[src/rtl/vdc_vram_port.sv]
// VRAM port arbiter: shares one VRAM access slot per cycle between display fetches and a
// host register interface (MAWR/MARR/data/INC), with display priority bounded by a starvation counter.
module vdc_vram_port #(
  parameter int DATA_W = 16
) (
  input  logic              clock,
  input  logic              reset_N,
  input  logic [1:0]        cpu_sel,
  input  logic              cpu_wr,
  input  logic              cpu_rd,
  input  logic [DATA_W-1:0] cpu_wdata,
  output logic [DATA_W-1:0] cpu_rdata,
  output logic              cpu_busy,
  output logic              cpu_drop,
  input  logic              disp_req,
  input  logic [DATA_W-1:0] disp_addr,
  output logic              disp_ack,
  output logic [DATA_W-1:0] disp_data,
  output logic              disp_valid,
  output logic [DATA_W-1:0] MA,
  output logic              re,
  output logic              we,
  output logic [DATA_W-1:0] MD_in,
  input  logic [DATA_W-1:0] MD_out
);

  typedef enum logic [1:0] {IDLE = 2'd0, PEND = 2'd1, FLIGHT = 2'd2} state_t;

  localparam logic [1:0] TAG_NONE = 2'd0;
  localparam logic [1:0] TAG_DISP = 2'd1;
  localparam logic [1:0] TAG_CPU  = 2'd2;

  localparam logic [1:0] SEL_MAWR = 2'd0;
  localparam logic [1:0] SEL_MARR = 2'd1;
  localparam logic [1:0] SEL_DATA = 2'd2;
  localparam logic [1:0] SEL_INC  = 2'd3;

  function automatic logic [DATA_W-1:0] step_decode(input logic [1:0] code);
    case (code)
      2'b00:   step_decode = DATA_W'(1);
      2'b01:   step_decode = DATA_W'(32);
      2'b10:   step_decode = DATA_W'(64);
      default: step_decode = DATA_W'(128);
    endcase
  endfunction

  state_t              state_q, state_d;
  logic [DATA_W-1:0]   mawr, marr, step, wdata_q;
  logic                op_wr_q;
  logic [2:0]          starv;
  logic [1:0]          tag_p0, tag_p1;
  logic                armed_q;

  logic                busy, cpu_pend, rd_strobe, host_q;
  logic                acc_wr, acc_rd, drop_nxt;
  logic                grant_disp, grant_cpu;
  logic [DATA_W-1:0]   cpu_addr;

  always_comb begin
    busy       = (state_q != IDLE);
    cpu_pend   = (state_q == PEND);
    rd_strobe  = cpu_rd && (cpu_sel == SEL_DATA);
    host_q     = cpu_wr && ((cpu_sel == SEL_MARR) || (cpu_sel == SEL_DATA));
    acc_wr     = host_q && !busy;
    acc_rd     = rd_strobe && !cpu_wr && !busy;
    // A data read colliding with any write loses, even if the write is itself discarded.
    drop_nxt   = (host_q && busy) || (rd_strobe && (cpu_wr || busy));
    grant_disp = armed_q && disp_req && !(cpu_pend && (starv == 3'd4));
    grant_cpu  = armed_q && cpu_pend && !grant_disp;
    cpu_addr   = op_wr_q ? mawr : marr;
  end

  // CPU engine state register
  always_ff @(posedge clock or negedge reset_N) begin
    if (!reset_N) state_q <= IDLE;
    else          state_q <= state_d;
  end

  always_comb begin
    state_d = state_q;
    case (state_q)
      IDLE:    if (acc_wr || acc_rd) state_d = PEND;
      PEND:    if (grant_cpu) state_d = (op_wr_q || marr[DATA_W-1]) ? IDLE : FLIGHT;
      FLIGHT:  if (tag_p1 == TAG_CPU) state_d = IDLE;
      default: state_d = IDLE;
    endcase
  end

  always_comb begin
    cpu_busy = (state_q != IDLE);
  end

  // Slot issue (p0), tag delay (p1), read-data capture
  always_ff @(posedge clock or negedge reset_N) begin
    if (!reset_N) begin
      MA         <= '0;
      re         <= 1'b0;
      we         <= 1'b0;
      MD_in      <= '0;
      cpu_rdata  <= '0;
      cpu_drop   <= 1'b0;
      disp_ack   <= 1'b0;
      disp_valid <= 1'b0;
      disp_data  <= '0;
      mawr       <= '0;
      marr       <= '0;
      step       <= DATA_W'(1);
      wdata_q    <= '0;
      op_wr_q    <= 1'b0;
      starv      <= '0;
      tag_p0     <= TAG_NONE;
      tag_p1     <= TAG_NONE;
      armed_q    <= 1'b0;
    end else begin
      armed_q    <= 1'b1;
      re         <= 1'b0;
      we         <= 1'b0;
      disp_ack   <= 1'b0;
      disp_valid <= 1'b0;
      cpu_drop   <= drop_nxt;
      tag_p0     <= TAG_NONE;
      tag_p1     <= tag_p0;

      if (grant_disp) begin
        MA       <= disp_addr;
        re       <= 1'b1;
        disp_ack <= 1'b1;
        tag_p0   <= TAG_DISP;
      end else if (grant_cpu) begin
        MA <= cpu_addr;
        if (op_wr_q) begin
          we    <= !mawr[DATA_W-1];
          MD_in <= wdata_q;
          mawr  <= mawr + step;
        end else if (!marr[DATA_W-1]) begin
          re     <= 1'b1;
          tag_p0 <= TAG_CPU;
        end else begin
          cpu_rdata <= '0;
        end
      end

      if (!cpu_pend || grant_cpu) starv <= '0;
      else if (grant_disp)        starv <= starv + 3'd1;

      if (tag_p1 == TAG_DISP) begin
        disp_valid <= 1'b1;
        disp_data  <= MD_out;
      end else if (tag_p1 == TAG_CPU) begin
        cpu_rdata <= MD_out;
      end

      // Host register writes come last so a MAWR load overrides a same-cycle post-write advance.
      if (cpu_wr) begin
        case (cpu_sel)
          SEL_MAWR: mawr <= cpu_wdata;
          SEL_MARR: if (!busy) marr <= cpu_wdata;
          SEL_DATA: if (!busy) wdata_q <= cpu_wdata;
          SEL_INC:  step <= step_decode(cpu_wdata[1:0]);
          default:  ;
        endcase
      end
      if (acc_wr) op_wr_q <= (cpu_sel == SEL_DATA);
      if (acc_rd) begin
        op_wr_q <= 1'b0;
        marr    <= marr + step;
      end
    end
  end

endmodule
[config.mk]
export PLATFORM = asap7
export DESIGN_NAME = vdc_vram_port
export DESIGN_NICKNAME = d
export VERILOG_FILES = /design/src/rtl/vdc_vram_port.sv
export SDC_FILE = /design/constraint.sdc
export NUM_CORES = 1
export LEC_CHECK = 0
export BUFFER_PORTS_ARGS = -buffer_cell BUFx3_ASAP7_75t_R
export CORE_UTILIZATION = 45
export CORNER = BC
export CTS_CLUSTER_SIZE = 40
export DETAILED_ROUTE_END_ITERATION = 12
export PLACE_DENSITY = 0.71
export RECOVER_POWER = 50
export SYNTH_ARGS = -nofsm -noshare
export SYNTH_HDL_FRONTEND = slang
export SYNTH_SLANG_ARGS = --single-unit
[constraint.sdc]
# times in ps, capacitances in fF
create_clock -name clock -period 650 [get_ports clock]
set_input_delay 65 -clock clock [delete_from_list [all_inputs] [get_ports clock]]
set_output_delay 65 -clock clock [all_outputs]
set_load 10 [all_outputs]
[asap7_excerpts/config.mk]
# Excerpt of asap7/config.mk
# A value set with ?= is a default, which the design's own settings replace.
export DONT_USE_CELLS          = *x1p*_ASAP7* *xp*_ASAP7*
export DONT_USE_CELLS          += SDF* ICG*
export IO_PLACER_H             ?= M4
export IO_PLACER_V             ?= M5
export PLACE_DENSITY ?= 0.60
export MIN_ROUTING_LAYER       ?= M2
export MIN_CLK_ROUTING_LAYER   ?= M4
export MAX_ROUTING_LAYER       ?= M7
[asap7_excerpts/tech.lef]
# Excerpt of asap7/lef/asap7_tech_1x_201209.lef
LAYER M2
  TYPE ROUTING ;
  DIRECTION HORIZONTAL ;
  WIDTH 0.018 ;
  PITCH 0.045 0.036 ;
END M2
LAYER M3
  TYPE ROUTING ;
  DIRECTION VERTICAL ;
  PITCH 0.036 ;
  WIDTH 0.018 ;
END M3
LAYER M4
  TYPE ROUTING ;
  DIRECTION HORIZONTAL ;
  PITCH 0.048 ;
  WIDTH 0.024 ;
END M4
LAYER M5
  TYPE ROUTING ;
  DIRECTION VERTICAL ;
  PITCH 0.048 ;
  WIDTH 0.024 ;
END M5
LAYER M6
  TYPE ROUTING ;
  DIRECTION HORIZONTAL ;
  PITCH 0.064 ;
  WIDTH 0.032 ;
END M6
LAYER M7
  TYPE ROUTING ;
  DIRECTION VERTICAL ;
  PITCH 0.064 ;
  WIDTH 0.032 ;
  TYPE ROUTING ;
  DIRECTION VERTICAL ;
END M7
# Excerpt of asap7/lef/asap7sc7p5t_28_R_1x_220121a.lef
SITE asap7sc7p5t
  CLASS CORE ;
  SIZE 0.054 BY 0.270 ;
END asap7sc7p5t
[asap7_excerpts/setRC.tcl]
# Excerpt of asap7/setRC.tcl
# Resistance in kohm and capacitance in fF, per um of wire. Final timing uses extracted values instead.
set_layer_rc -layer M2 -resistance 4.62311E-02 -capacitance 1.84542E-01
set_layer_rc -layer M3 -resistance 3.63251E-02 -capacitance 1.53955E-01
set_layer_rc -layer M4 -resistance 2.03083E-02 -capacitance 1.89434E-01
set_layer_rc -layer M5 -resistance 1.93005E-02 -capacitance 1.71593E-01
set_layer_rc -layer M6 -resistance 1.18619E-02 -capacitance 1.76146E-01
set_layer_rc -layer M7 -resistance 1.25311E-02 -capacitance 1.47030E-01
set_wire_rc -signal -resistance 3.23151E-02 -capacitance 1.73323E-01
set_wire_rc -clock -resistance 5.13971E-02 -capacitance 1.44549E-01
[asap7_excerpts/cells.lib]
/* An excerpt, not the whole library; the values are those that the flow read. Cells: for some kinds
   of gate, the type with the most instances after synthesis of run 1. Some cells of the worst setup
   path after layout of run 1 are included. Some of that path's arcs have their delay table, in
   full. All files have the units and conditions of the first. Everything else is left out. */
/* asap7/lib/NLDM/asap7sc7p5t_INVBUF_RVT_FF_nldm_220122.lib.gz */
library (asap7sc7p5t_INVBUF_RVT_FF_nldm_211120) {
  delay_model : table_lookup;
  capacitive_load_unit (1,ff);
  leakage_power_unit : "1pW";
  time_unit : "1ps";
  voltage_unit : "1V";
  nom_temperature : 0;
  nom_voltage : 0.77;
  operating_conditions (PVT_0P77V_0C) {
    process : 1;
    temperature : 0;
    voltage : 0.77;
  }
  cell (INVx1_ASAP7_75t_R) {
    area : 0.04374;
    leakage_power () {
      value : 32.6162;
    }
    pin (Y) {
      direction : output;
      function : "!A";
    }
    pin (A) {
      direction : input;
      capacitance : 0.683716;
      rise_capacitance : 0.683678;
      fall_capacitance : 0.683716;
    }
  }
}
/* asap7/lib/NLDM/asap7sc7p5t_OA_RVT_FF_nldm_211120.lib.gz */
library (asap7sc7p5t_OA_RVT_FF_nldm_211120) {
  cell (OA21x2_ASAP7_75t_R) {
    area : 0.10206;
    leakage_power () {
      value : 118.393;
    }
    pin (Y) {
      direction : output;
      function : "(A1 * B) + (A2 * B)";
    }
    pin (A1) {
      direction : input;
      capacitance : 0.618357;
      rise_capacitance : 0.61012;
      fall_capacitance : 0.618357;
    }
    pin (A2) {
      direction : input;
      capacitance : 0.64849;
      rise_capacitance : 0.64849;
      fall_capacitance : 0.648421;
    }
    pin (B) {
      direction : input;
      capacitance : 0.636321;
      rise_capacitance : 0.636321;
      fall_capacitance : 0.629252;
    }
  }
}
/* asap7/lib/NLDM/asap7sc7p5t_SIMPLE_RVT_FF_nldm_211120.lib.gz */
library (asap7sc7p5t_SIMPLE_RVT_FF_nldm_250407) {
  lu_table_template (delay_template_7x7) {
    variable_1 : input_net_transition;
    variable_2 : total_output_net_capacitance;
  }
  cell (AND2x2_ASAP7_75t_R) {
    area : 0.08748;
    pin (Y) {
      direction : output;
      function : "(A * B)";
      timing () {
        related_pin : "B";
        timing_sense : positive_unate;
        timing_type : combinational;
        cell_rise (delay_template_7x7) {
          index_1 ("5, 10, 20, 40, 80, 160, 320");
          index_2 ("1.44, 2.88, 5.76, 11.52, 23.04, 46.08, 92.16");
          values ( \
            "14.5526, 17.064, 21.3821, 29.3052, 44.6323, 75.0805, 135.871", \
            "16.0074, 18.5079, 22.8394, 30.7643, 46.0984, 76.553, 137.348", \
            "18.674, 21.1732, 25.5252, 33.439, 48.7714, 79.2408, 140.036", \
            "22.2, 24.7497, 29.1523, 37.1895, 52.5519, 83.0027, 143.811", \
            "26.787, 29.3834, 33.8191, 41.8233, 57.2419, 87.7866, 148.593", \
            "32.2677, 35.0826, 39.6322, 47.6557, 62.9111, 93.4601, 154.605", \
            "38.3376, 41.5458, 46.4652, 54.6509, 69.957, 100.328, 161.188" \
          );
        }
      }
    }
    pin (A) {
      direction : input;
      capacitance : 0.565527;
      rise_capacitance : 0.565527;
      fall_capacitance : 0.554236;
    }
    pin (B) {
      direction : input;
      capacitance : 0.577011;
      rise_capacitance : 0.576139;
      fall_capacitance : 0.577011;
    }
  }
  cell (NAND2x1_ASAP7_75t_R) {
    area : 0.08748;
    cell_leakage_power : 73.0228;
    leakage_power () {
      value : 73.0228;
    }
    pin (Y) {
      direction : output;
      function : "(!A) + (!B)";
    }
    pin (A) {
      direction : input;
      capacitance : 1.07898;
      rise_capacitance : 1.07898;
      fall_capacitance : 1.04531;
    }
    pin (B) {
      direction : input;
      capacitance : 1.08055;
      rise_capacitance : 1.07894;
      fall_capacitance : 1.08055;
    }
  }
}
/* asap7/lib/NLDM/asap7sc7p5t_SEQ_RVT_FF_nldm_220123.lib */
library (asap7sc7p5t_SEQ_RVT_FF_nldm_220123) {
  lu_table_template (delay_template_7x7) {
    variable_1 : input_net_transition;
    variable_2 : total_output_net_capacitance;
  }
  cell (DFFASRHQNx1_ASAP7_75t_R) {
    area : 0.37908;
    leakage_power () {
      value : 190.671;
    }
    pin (QN) {
      direction : output;
      function : "IQN";
      timing () {
        related_pin : "CLK";
        timing_sense : non_unate;
        timing_type : rising_edge;
        cell_rise (delay_template_7x7) {
          index_1 ("5, 10, 20, 40, 80, 160, 320");
          index_2 ("0.72, 1.44, 2.88, 5.76, 11.52, 23.04, 46.08");
          values ( \
            "36.9439, 40.4758, 46.3054, 55.9834, 72.4464, 103.23, 163.707", \
            "38.459, 42.001, 47.8334, 57.5094, 74.0094, 104.727, 165.441", \
            "41.1668, 44.7092, 50.5411, 60.2201, 76.7139, 107.432, 168.159", \
            "45.1073, 48.6359, 54.4694, 64.1477, 80.6348, 111.372, 172.001", \
            "50.24, 53.786, 59.6159, 69.2883, 85.7843, 116.456, 177.253", \
            "56.9003, 60.432, 66.263, 75.9417, 92.3965, 123.158, 183.723", \
            "64.9872, 68.507, 74.3301, 83.9773, 100.474, 131.281, 191.669" \
          );
        }
      }
    }
    pin (CLK) {
      direction : input;
      capacitance : 0.503152;
      rise_capacitance : 0.503152;
      fall_capacitance : 0.502958;
    }
    pin (D) {
      direction : input;
      capacitance : 0.623429;
      rise_capacitance : 0.623429;
      fall_capacitance : 0.620511;
    }
    pin (RESETN) {
      direction : input;
      capacitance : 0.802909;
      rise_capacitance : 0.802909;
      fall_capacitance : 0.800303;
    }
    pin (SETN) {
      direction : input;
      capacitance : 1.16446;
      rise_capacitance : 1.16211;
      fall_capacitance : 1.16446;
    }
    ff (IQN,IQNN) {
      clear : "!SETN";
      clocked_on : "CLK";
      next_state : "!D";
      preset : "!RESETN";
    }
  }
}
# Word-level counts from Yosys, hierarchy flattened
# Index checks and enable logic that the tools add are counted.
[word_totals] register_bits=144 input_bits=55 out_inout_bits=70 elab_cells=117
[classes] addsub=3 n_eq_ne=14 n_mux=41 bitwise=2 n_reduce_logical=38
[ops] operator="16-bit 2-to-1 mux" n=18
[ops] operator="16-bit adder" n=2
[ops] operator="8-bit case mux with 3 select lines" n=1
[ops] operator="2-bit 2-to-1 mux" n=8
[ops] operator="1-bit logical AND" n=12
[ops] operator="3-bit AND reduction" n=4
[ops] operator="2-bit nonzero test" n=6
[ops] operator="1-bit 2-to-1 mux" n=11
[ops] operator="2-bit == test (second input constant)" n=5
[ops] operator="2-bit by 1-bit == test with 1-bit output (second input constant)" n=4
[ops] operator="1-bit logical NOT" n=6
[ops] operator="2-bit logical NOT" n=3
[ops] operator="1-bit logical OR" n=6
[ops] operator="3-bit 2-to-1 mux" n=2
[ops] operator="2-bit case mux with 3 select lines" n=1
[ops] operator="2-bit by 1-bit inequality test with 1-bit output (second input constant)" n=2
[ops] operator="2-bit inequality test (second input constant)" n=2
[ops] operator="3-bit by 1-bit adder with 3-bit output (second input constant)" n=1
[ops] operator="3-bit == test (second input constant)" n=1
[ops] operator="1-bit inverter" n=2
[ops] operator="2-bit AND reduction" n=1

# Logic depth before layout (Yosys ltp)
# Gate-level depths: netlist of run 1.
[logic_depth] word_depth=10 depth_mapped=8 mapped_depth_nobuf=8

# Worst setup path before layout of run 1
# OpenSTA, ideal clock, no wires.
[synth_timing] path_type="register to register" startpoint="register step[5]" endpoint="register mawr[10]" setup_time_ps=14.7 t_arrival_ps=226.5 t_required_ps=635.3 path_slack_ps=408.7 path_stages_with_launch=8 n_path_buf=1 period_less_slack_ps=241.3 cell_sequence="DFFASRHQNx1 -> BUFx2 -> XNOR2x1 -> OR5x1 -> AO22x2 -> OR4x1 -> XOR2x2 -> AO21x1"
[synth_via] elab_chain_len=6
[synth_lines] element="start: declaration" line="48" rtl="logic [DATA_W-1:0] mawr, marr, step, wdata_q;"
[synth_lines] element="start signal: assignment" line="159" rtl="SEL_INC: step <= step_decode(cpu_wdata[1:0]);"
[synth_lines] element="16-bit adder (*)" line="134" rtl="mawr <= mawr + step;"
[synth_lines] element="16-bit 2-to-1 mux (*)" line="131" rtl="if (op_wr_q) begin"
[synth_lines] element="16-bit 2-to-1 mux (*)" line="129" rtl="end else if (grant_cpu) begin"
[synth_lines] element="16-bit 2-to-1 mux (*)" line="124" rtl="if (grant_disp) begin"
[synth_lines] element="16-bit 2-to-1 mux" line="155" rtl="case (cpu_sel)"
[synth_lines] element="16-bit 2-to-1 mux (*)" line="154" rtl="if (cpu_wr) begin"
[synth_lines] element="end signal: assignment" line="134"
[synth_lines] element="end signal: assignment" line="156" rtl="SEL_MAWR: mawr <= cpu_wdata;"
[synth_lines] element="end: declaration" line="48"
# Every way passes the cells marked *; elsewhere a longest branch is shown, timed or not.
# A chain may end at the register's enable or synchronous reset.

# Final worst setup path of run 1
[layout_timing] startpoint="register state_q[0]" endpoint="register marr[15]"
[layout_via] elab_chain_len=5 elab_cells_between_ends=8 cone_classes="1 x eq/ne; 1 x mux; 6 x reduce/logical"
[layout_lines] element="start: declaration" line="47" rtl="state_t state_q, state_d;"
[layout_lines] element="start signal: assignment" line="76" rtl="else state_q <= state_d;"
[layout_lines] element="2-bit nonzero test (*)" line="60" rtl="busy = (state_q != IDLE);"
[layout_lines] element="1-bit logical NOT" line="65" rtl="acc_rd = rd_strobe && !cpu_wr && !busy;"
[layout_lines] element="1-bit logical AND" line="65"
[layout_lines] element="2-bit by 1-bit inequality test with 1-bit output (no source line) or 2-bit nonzero test (tied branches)"
[layout_lines] element="3-bit AND reduction (no source line)"
[layout_lines] element="end signal: assignment" line="157" rtl="SEL_MARR: if (!busy) marr <= cpu_wdata;"
[layout_lines] element="end signal: assignment" line="166" rtl="marr <= marr + step;"
[layout_lines] element="end: declaration" line="48"
# Marked as above.

# The excerpt's cells in the synthesized netlist of run 1
[synth_cell_usage] lib_cell="DFFASRHQNx1" n=131 area_um2=49.659
[synth_cell_usage] lib_cell="INVx1" n=112 area_um2=4.899
[synth_cell_usage] lib_cell="OA21x2" n=54 area_um2=5.511
[synth_cell_usage] lib_cell="NAND2x1" n=54 area_um2=4.724
[synth_cell_usage] lib_cell="AND2x2" n=25 area_um2=2.187
[synth_cell_usage] lib_cell="other types (33)" n=300 area_um2=31.012
[synth_cell_usage] lib_cell="total" n=676 area_um2=97.992

# Worst setup path after layout of run 1, arc by arc
# With extracted wires. A load is pins plus wire; the timer also models wire resistance, so a delay can differ from the table's value at that load.
[layout_launch] path_type="register to register" launch_clk_at_ps=60.7
[layout_path_arcs] lib_cell="DFFASRHQNx1" arc="CLK -> QN" edges="rise -> rise" input_wire_delay_ps=0.0 input_slew_ps=11.0 fanout=5 load_cap_fF=3.59 cell_delay_ps=50.4
[layout_path_arcs] lib_cell="AND2x2" arc="B -> Y" edges="rise -> rise" input_wire_delay_ps=0.1 input_slew_ps=32.2 fanout=5 load_cap_fF=5.28 cell_delay_ps=26.2
[layout_path_arcs] lib_cell="AND5x1" arc="E -> Y" edges="rise -> rise" input_wire_delay_ps=1.7 input_slew_ps=21.9 fanout=26 load_cap_fF=20.27 cell_delay_ps=80.5
[layout_path_arcs] lib_cell="NOR2x1" arc="A -> Y" edges="rise -> fall" input_wire_delay_ps=7.0 input_slew_ps=135.2 fanout=11 load_cap_fF=9.16 cell_delay_ps=59.1
[layout_path_arcs] lib_cell="AO32x1" arc="B1 -> Y" edges="fall -> fall" input_wire_delay_ps=0.8 input_slew_ps=78.9 fanout=1 load_cap_fF=0.83 cell_delay_ps=38.2
[layout_path_arcs] lib_cell="OR3x1" arc="C -> Y" edges="fall -> fall" input_wire_delay_ps=0.1 input_slew_ps=10.6 fanout=1 load_cap_fF=0.77 cell_delay_ps=20.9
[layout_capture] t_arrival_ps=345.8 t_required_ps=704.6 path_slack_ps=358.8

==> summary.txt, run 1 <==
Run status
  – Status: completed

Global routing
  – GR M4 Demand/Resource: 2.54%
  – M2 Resource Use GR: 18.8%
  – Vias in the first global route: 6321
  – Gr usage total: 8.74%
  – First-pass GRT wire length: 3170 um
  – Total grt overflow: 0
  – M3 Track Usage GR: 18.6%
  – Largest net degree at the start of global routing: 90
  – Gr busiest metal: M2

Clock tree
  – CTS Buf Count: 17
  – CTS resizes: 0
  – Skew-Pair Late Insertion Delay: 61 ps
  – H-Tree Depth: 4
  – Post-CTS Setup Repair Bufs: 0
  – CTS root buf: BUFx4
  – TritonCTS clock tree: done
  – CTS Sinks: 131
  – Post-CTS Hold Fix Bufs: 0
  – Clk buf depth: 2
  – Worst-path clk slew: 12 ps

Timing
  – Fin Hold WS: 16.3 ps
  – Rel. slew slack: 34.2%
  – Final setup fails: 0
  – Clk_skew: 3.59 ps
  – Highest Clock Rate: 3.43 GHz
  – TNS Setup: 0 ps
  – Min Tclk post-route: 291 ps
  – Worst-Margin Slew: 211 ps
  – RSZ-0062 raised after global routing: false
  – Final slew viol count: 0
  – Final period utilization: 44.8%
  – Final Hold Fails: 0

Routing
  – Drt drc: 0
  – First drt pass iteration count: 4
  – Vias: 7104
  – Drt total wl: 2060 um
  – Avg WL per Cell: 1.98 um
  – Via density: 6.84
  – Initial DRC count: 133
  – Final ANT Viol Nets: 0

Logic synthesis
  – #FFs+latches synth: 131
  – FFs w/ async S/R, synth: 100%
  – Synthesized netlist cell count: 676
  – Syn avg cell area: 0.145 um2
  – Largest area contributor in the netlist: DFFASRHQNx1
  – Yosys warns: 1
  – Synth unique cells: 38
  – Dominant synthesized flop cell: DFFASRHQNx1
  – Post-synthesis cell area: 98.0 um2
  – Top post-synthesis cells by area: DFFASRHQNx1, OA21x2, INVx1
  – Post-synthesis sequential area ratio: 50.7%
  – Top cell type's share of synthesized area: 50.7%

Pwr
  – Maximum vdd drop: 3.52 mV
  – Total Power: 1.60 mW
  – Lkg Pwr: 59.7 nW
  – PwrDens: 13400 nW/um2

Critical path
  – Crit path max fanout: 26
  – Slowest cell on crit path: AND5x1
  – R2R setup slack: 359 ps
  – WS Path Type: reg2reg
  – Crit path capture type: flip-flop
  – CP startpoint kind: flip-flop
  – Worst path cell trace: AND2x2, AND5x1, NOR2x1, AO32x1, OR3x1
  – Worst Path Arrival: 346 ps
  – Critical path data required time: 705 ps
  – R2R depth: 5
  – Worst path max stage delay: 81 ps

Floorplan
  – Die Width: 16.8 um
  – Initial Util: 45.8%
  – Num rows: 54
  – Ports: 125
  – Full die area: 281 um2
  – Core ar.: 214 um2
  – Die Span Y: 16.8 um

Cells and area
  – Commonest non-fill, non-tap cell in the layout: TIEHIx1
  – Highest-count cells in the layout ignoring fill and taps: TIEHIx1, DFFASRHQNx1, INVx1
  – Final Net Count: 975
  – Share of cells above drive strength 1: 30.9%
  – Number of diodes: 0
  – Synth-to-Final Area Change: 22.6%

Placed design
  – Number of port buffers: 124
  – Hpwl dp: 1480 um
  – Routability cong.: 0.562

Worst hold path
  – Hold Path Stages: 2
  – Worst hold path class: in2reg

Run
  – Max Cap Viol: 0
## stage by stage
stage	setup WS, ps	util [%]	std cells	instance area [um2]
CTS	363	56.3	1038	120
floorplan	409	-	807	104
global placement	358	53.8	1006	115
detailed placement	354	53.8	1006	115
finish	359	56.1	1039	120
global route	350	56.1	1039	120
## flip-flops by register name (all words and copies together), names as in the netlist, 2 cells and up
register   cells
MA            16
MD_in         16
cpu_rdata     16
disp_data     16
marr          16
mawr          16
wdata_q       16
step           4
starv          3
state_q        2
tag_p0         2
tag_p1         2
## final cells by class
cell class	instances	area [um2]
fill	1195	94.0
clock buffer	22	4.36
multi-input combinational	396	40.7
sequential	131	49.7
timing repair buffer	127	10.7
inverter	113	4.96
tap	108	3.15
clock inverter	10	0.846
tie	132	5.77
## cells by family after synthesis
logic type	Yosys count	share of synthesized area (%)
adders and majority gates	3	0.551
DFF	131	50.7
other	1	0.0446
AOI/OAI and AO/OA	184	20.2
xor gates and xnor gates	19	3.14
buffers and inverters	148	7.74
and+or+nand+nor	190	17.7
## path summary, 6_finish.rpt
check                             start           end
max                          state_q[0]      marr[15]
min                        disp_addr[1]         MA[1]
max reg2reg                  state_q[0]      marr[15]
min reg2reg                   tag_p0[0]     tag_p1[0]
max in group asynchronous       reset_N       step[0]
min in group asynchronous       reset_N  disp_data[8]
## critical path: cells and delay by family (launching register included)
family | cells | cell delay, ps
AO/OA/AOI/OAI | 1 | 38
flip-flops | 1 | 50
AND/OR/NAND/NOR | 4 | 187
## cells in the mapped netlist (2+ instances only)
cell and number:
AND2x2 25, AND3x1 13, AND4x1 4, AND5x1 4, AO21x1 51, AO221x1 3, AO22x1 5, AO32x1 27
AOI21x1 4, AOI221x1 2, AOI22x1 2, BUFx2 32, BUFx3 2, DFFASRHQNx1 131, FAx1 2, INVx1 112
NAND2x1 54, NOR2x1 36, OA211x2 22, OA21x2 54, OAI21x1 10, OR2x2 6, OR3x1 31, OR4x1 12
OR5x1 3, XNOR2x1 2, XNOR2x2 3, XOR2x2 14
## routing by layer
layer,routed length [um],up-vias
M6,0,0
M4,179,90
M7,0,-
M5,76,0
M1,-,2617
M3,1080,441
M2,715,3956
## report_power, final
part	total [mW]	internal, mW	leakage [nW]	switching (mW)
Combinational	0.737	0.292	39.8	0.445
Clock	0.327	0.195	4.74	0.132
Sequential	0.540	0.447	15.2	0.0928
Total	1.60	0.934	59.7	0.670
Power figures use the tool's default switching activity.
==> inputs of run 2 (changes only) <==
- clock period: 650 -> 285 ps (I/O delays scaled with it)
==> run 2 against run 1 <==
Utilization grew 4.2 points. Die area is the same. Sequential power increased by 130%. Setup slack worse by 330 ps. Largest cell class unchanged. Largest power group unchanged.
==> summary.txt, run 2 (synthesis gave the netlist of run 1 again) <==
Placed design
  – Routability cong.: 0.544 (was 0.562)
  – Placed inst area: 116 um2 (was 115 um2)
  – Placed cells: 1018 (was 1006)
  – Hpwl dp: 1520 um (was 1480 um)
  – Number of port buffers: 124 (unchanged)
  – Post-place setup slack: 38.3 ps (was 354 ps)

Timing
  – Clk_skew: 5.04 ps (was 3.59 ps)
  – Rel. slew slack: 61.7% (was 34.2%)
  – TNS Setup: 0 ps (unchanged)
  – Final setup fails: 0 (unchanged)
  – Worst-Margin Slew: 123 ps (was 211 ps)
  – RSZ-0062 raised after global routing: false (unchanged)
  – Min Tclk post-route: 253 ps (was 291 ps)
  – Final slew viol count: 0 (unchanged)
  – Fin Hold WS: 1.82 ps (was 16.3 ps)
  – Final Hold Fails: 0 (unchanged)
  – Highest Clock Rate: 3.95 GHz (was 3.43 GHz)
  – Setup ws final: 31.6 ps (was 359 ps)
  – Final period utilization: 88.9% (was 44.8%)

Cells and area
  – Filler Cell Count: 1159 (was 1195)
  – Synth-to-Final Area Change: 31.8% (was 22.6%)
  – Number of diodes: 0 (unchanged)
  – Share of cells above drive strength 1: 38.6% (was 30.9%)
  – Highest-count cells in the layout ignoring fill and taps: BUFx2, TIEHIx1, DFFASRHQNx1 (was TIEHIx1, DFFASRHQNx1, INVx1)
  – Core Util, Final: 60.3% (was 56.1%)
  – Final std cells w/o fill: 1155 (was 1039)
  – Commonest non-fill, non-tap cell in the layout: BUFx2 (was TIEHIx1)
  – Final Net Count: 1091 (was 975)
  – Final instance area: 129 um2 (was 120 um2)

Pwr
  – Maximum vdd drop: 7.68 mV (was 3.52 mV)
  – Lkg Pwr: 65.6 nW (was 59.7 nW)
  – PwrDens: 29000 nW/um2 (was 13400 nW/um2)
  – Total Power: 3.74 mW (was 1.60 mW)

Routing
  – Final ANT Viol Nets: 0 (unchanged)
  – WL M4: 191 um (was 179 um)
  – WL M3: 1120 um (was 1080 um)
  – Drt total wl: 2130 um (was 2060 um)
  – Initial DRC count: 113 (was 133)
  – Via density: 6.61 (was 6.84)
  – M2 WL: 731 um (was 715 um)
  – Drt drc: 0 (unchanged)
  – First drt pass iteration count: 4 (unchanged)
  – Vias: 7630 (was 7104)
  – Avg WL per Cell: 1.84 um (was 1.98 um)

Clock tree
  – Clk buf depth: 2 (unchanged)
  – Skew-Pair Late Insertion Delay: 63 ps (was 61 ps)
  – CTS Sinks: 131 (unchanged)
  – TritonCTS clock tree: done (unchanged)
  – CTS Buf Count: 17 (unchanged)
  – Worst-path clk slew: 13 ps (was 12 ps)
  – H-Tree Depth: 4 (unchanged)
  – CTS resizes: 0 (unchanged)
  – CTS root buf: BUFx4 (unchanged)

Critical path
  – CP startpoint kind: flip-flop (unchanged)
  – R2R depth: 7 (was 5)
  – Crit path capture type: flip-flop (unchanged)
  – Critical path origin: step[6] (was state_q[0])
  – CP endpoint: marr[15] (unchanged)
  – WS Path Type: reg2reg (unchanged)
  – Worst Path Arrival: 300 ps (was 346 ps)
  – Reg2reg end: marr[15] (unchanged)
  – Crit path max fanout: 7 (was 26)
  – Critical path data required time: 332 ps (was 705 ps)
  – R2R setup slack: 32 ps (was 359 ps)
  – R2R Path Start: step[6] (was state_q[0])

Global routing
  – Vias in the first global route: 7012 (was 6321)
  – Largest net degree at the start of global routing: 34 (was 90)
  – Gr usage total: 9.34% (was 8.74%)
  – First-pass GRT wire length: 3420 um (was 3170 um)
  – Total grt overflow: 0 (unchanged)

Floorplan
  – Initial Util: 45.8% (unchanged)
  – Die Span Y: 16.8 um (unchanged)
  – Ports: 125 (unchanged)
  – Die Width: 16.8 um (unchanged)
  – Num rows: 54 (unchanged)
  – Core ar.: 214 um2 (unchanged)
  – Full die area: 281 um2 (unchanged)

Run status
  – Status: completed (unchanged)

Worst hold path
  – Hold path start: cpu_sel[0] (was disp_addr[1])
  – Worst hold path class: in2reg (unchanged)

Run
  – Max Cap Viol: 0 (unchanged)
run 2: cell types whose count changed in the layout (fill, tap and decap cells not counted), sizes merged:
cell	change
BUF	+122
INV	-6
run 2: what timing repair did:
item,in CTS,in global routing
setup buffers,0,0
endpoints found under the hold margin,148,1
hold buffers,104,1
run 2: where the power goes:
| part | total [mW] | switching, mW | leakage (nW) | internal, mW |
|---|---|---|---|---|
| combinational | 1.72 | 1.03 | 45.2 | 0.683 |
| sequential | 1.23 | 0.207 | 15.2 | 1.02 |
| clock | 0.796 | 0.282 | 5.18 | 0.514 |
run 2: worst min-delay path by stage:
stage	slack (ps)	to	depth (start not counted)
after floorplan	3	step[0]	0
after global placement	32	tag_p1[1]	1
after detailed placement	32	tag_p1[1]	1
after CTS	1	step[7]	4
after global routing	0.4	MA[13]	4
final	2	op_wr_q	4
run 2: worst max-delay path: stages, from the launching register on:
cell         delay (ps)
DFFASRHQNx1          64
BUFx3                26
OAI22x1              14
AO22x1               25
AO32x1               27
AND5x1               36
AND5x1               31
OR3x1                12
run 2: area by class of cell:
type	count	area, um2	area share, %
Clock buffer	28	5.23	4.05
Clock inverter	4	0.365	0.282
Inverter	113	4.96	3.84
Multi-Input combinational cell	396	40.7	31.5
Sequential cell	131	49.7	38.5
Tap cell	108	3.15	2.44
Tie cell	132	5.77	4.47
Timing Repair Buffer	243	19.3	14.9
run 2: per-layer routing:
layer,global-route usage (%),part of all wire [%],vias up
M2,19.9,34,4224
M7,0,0,-
M3,20.1,53,475
M4,2.60,9.0,83
M5,3.03,3.9,0
M6,0,0,0
M1,-,-,2848
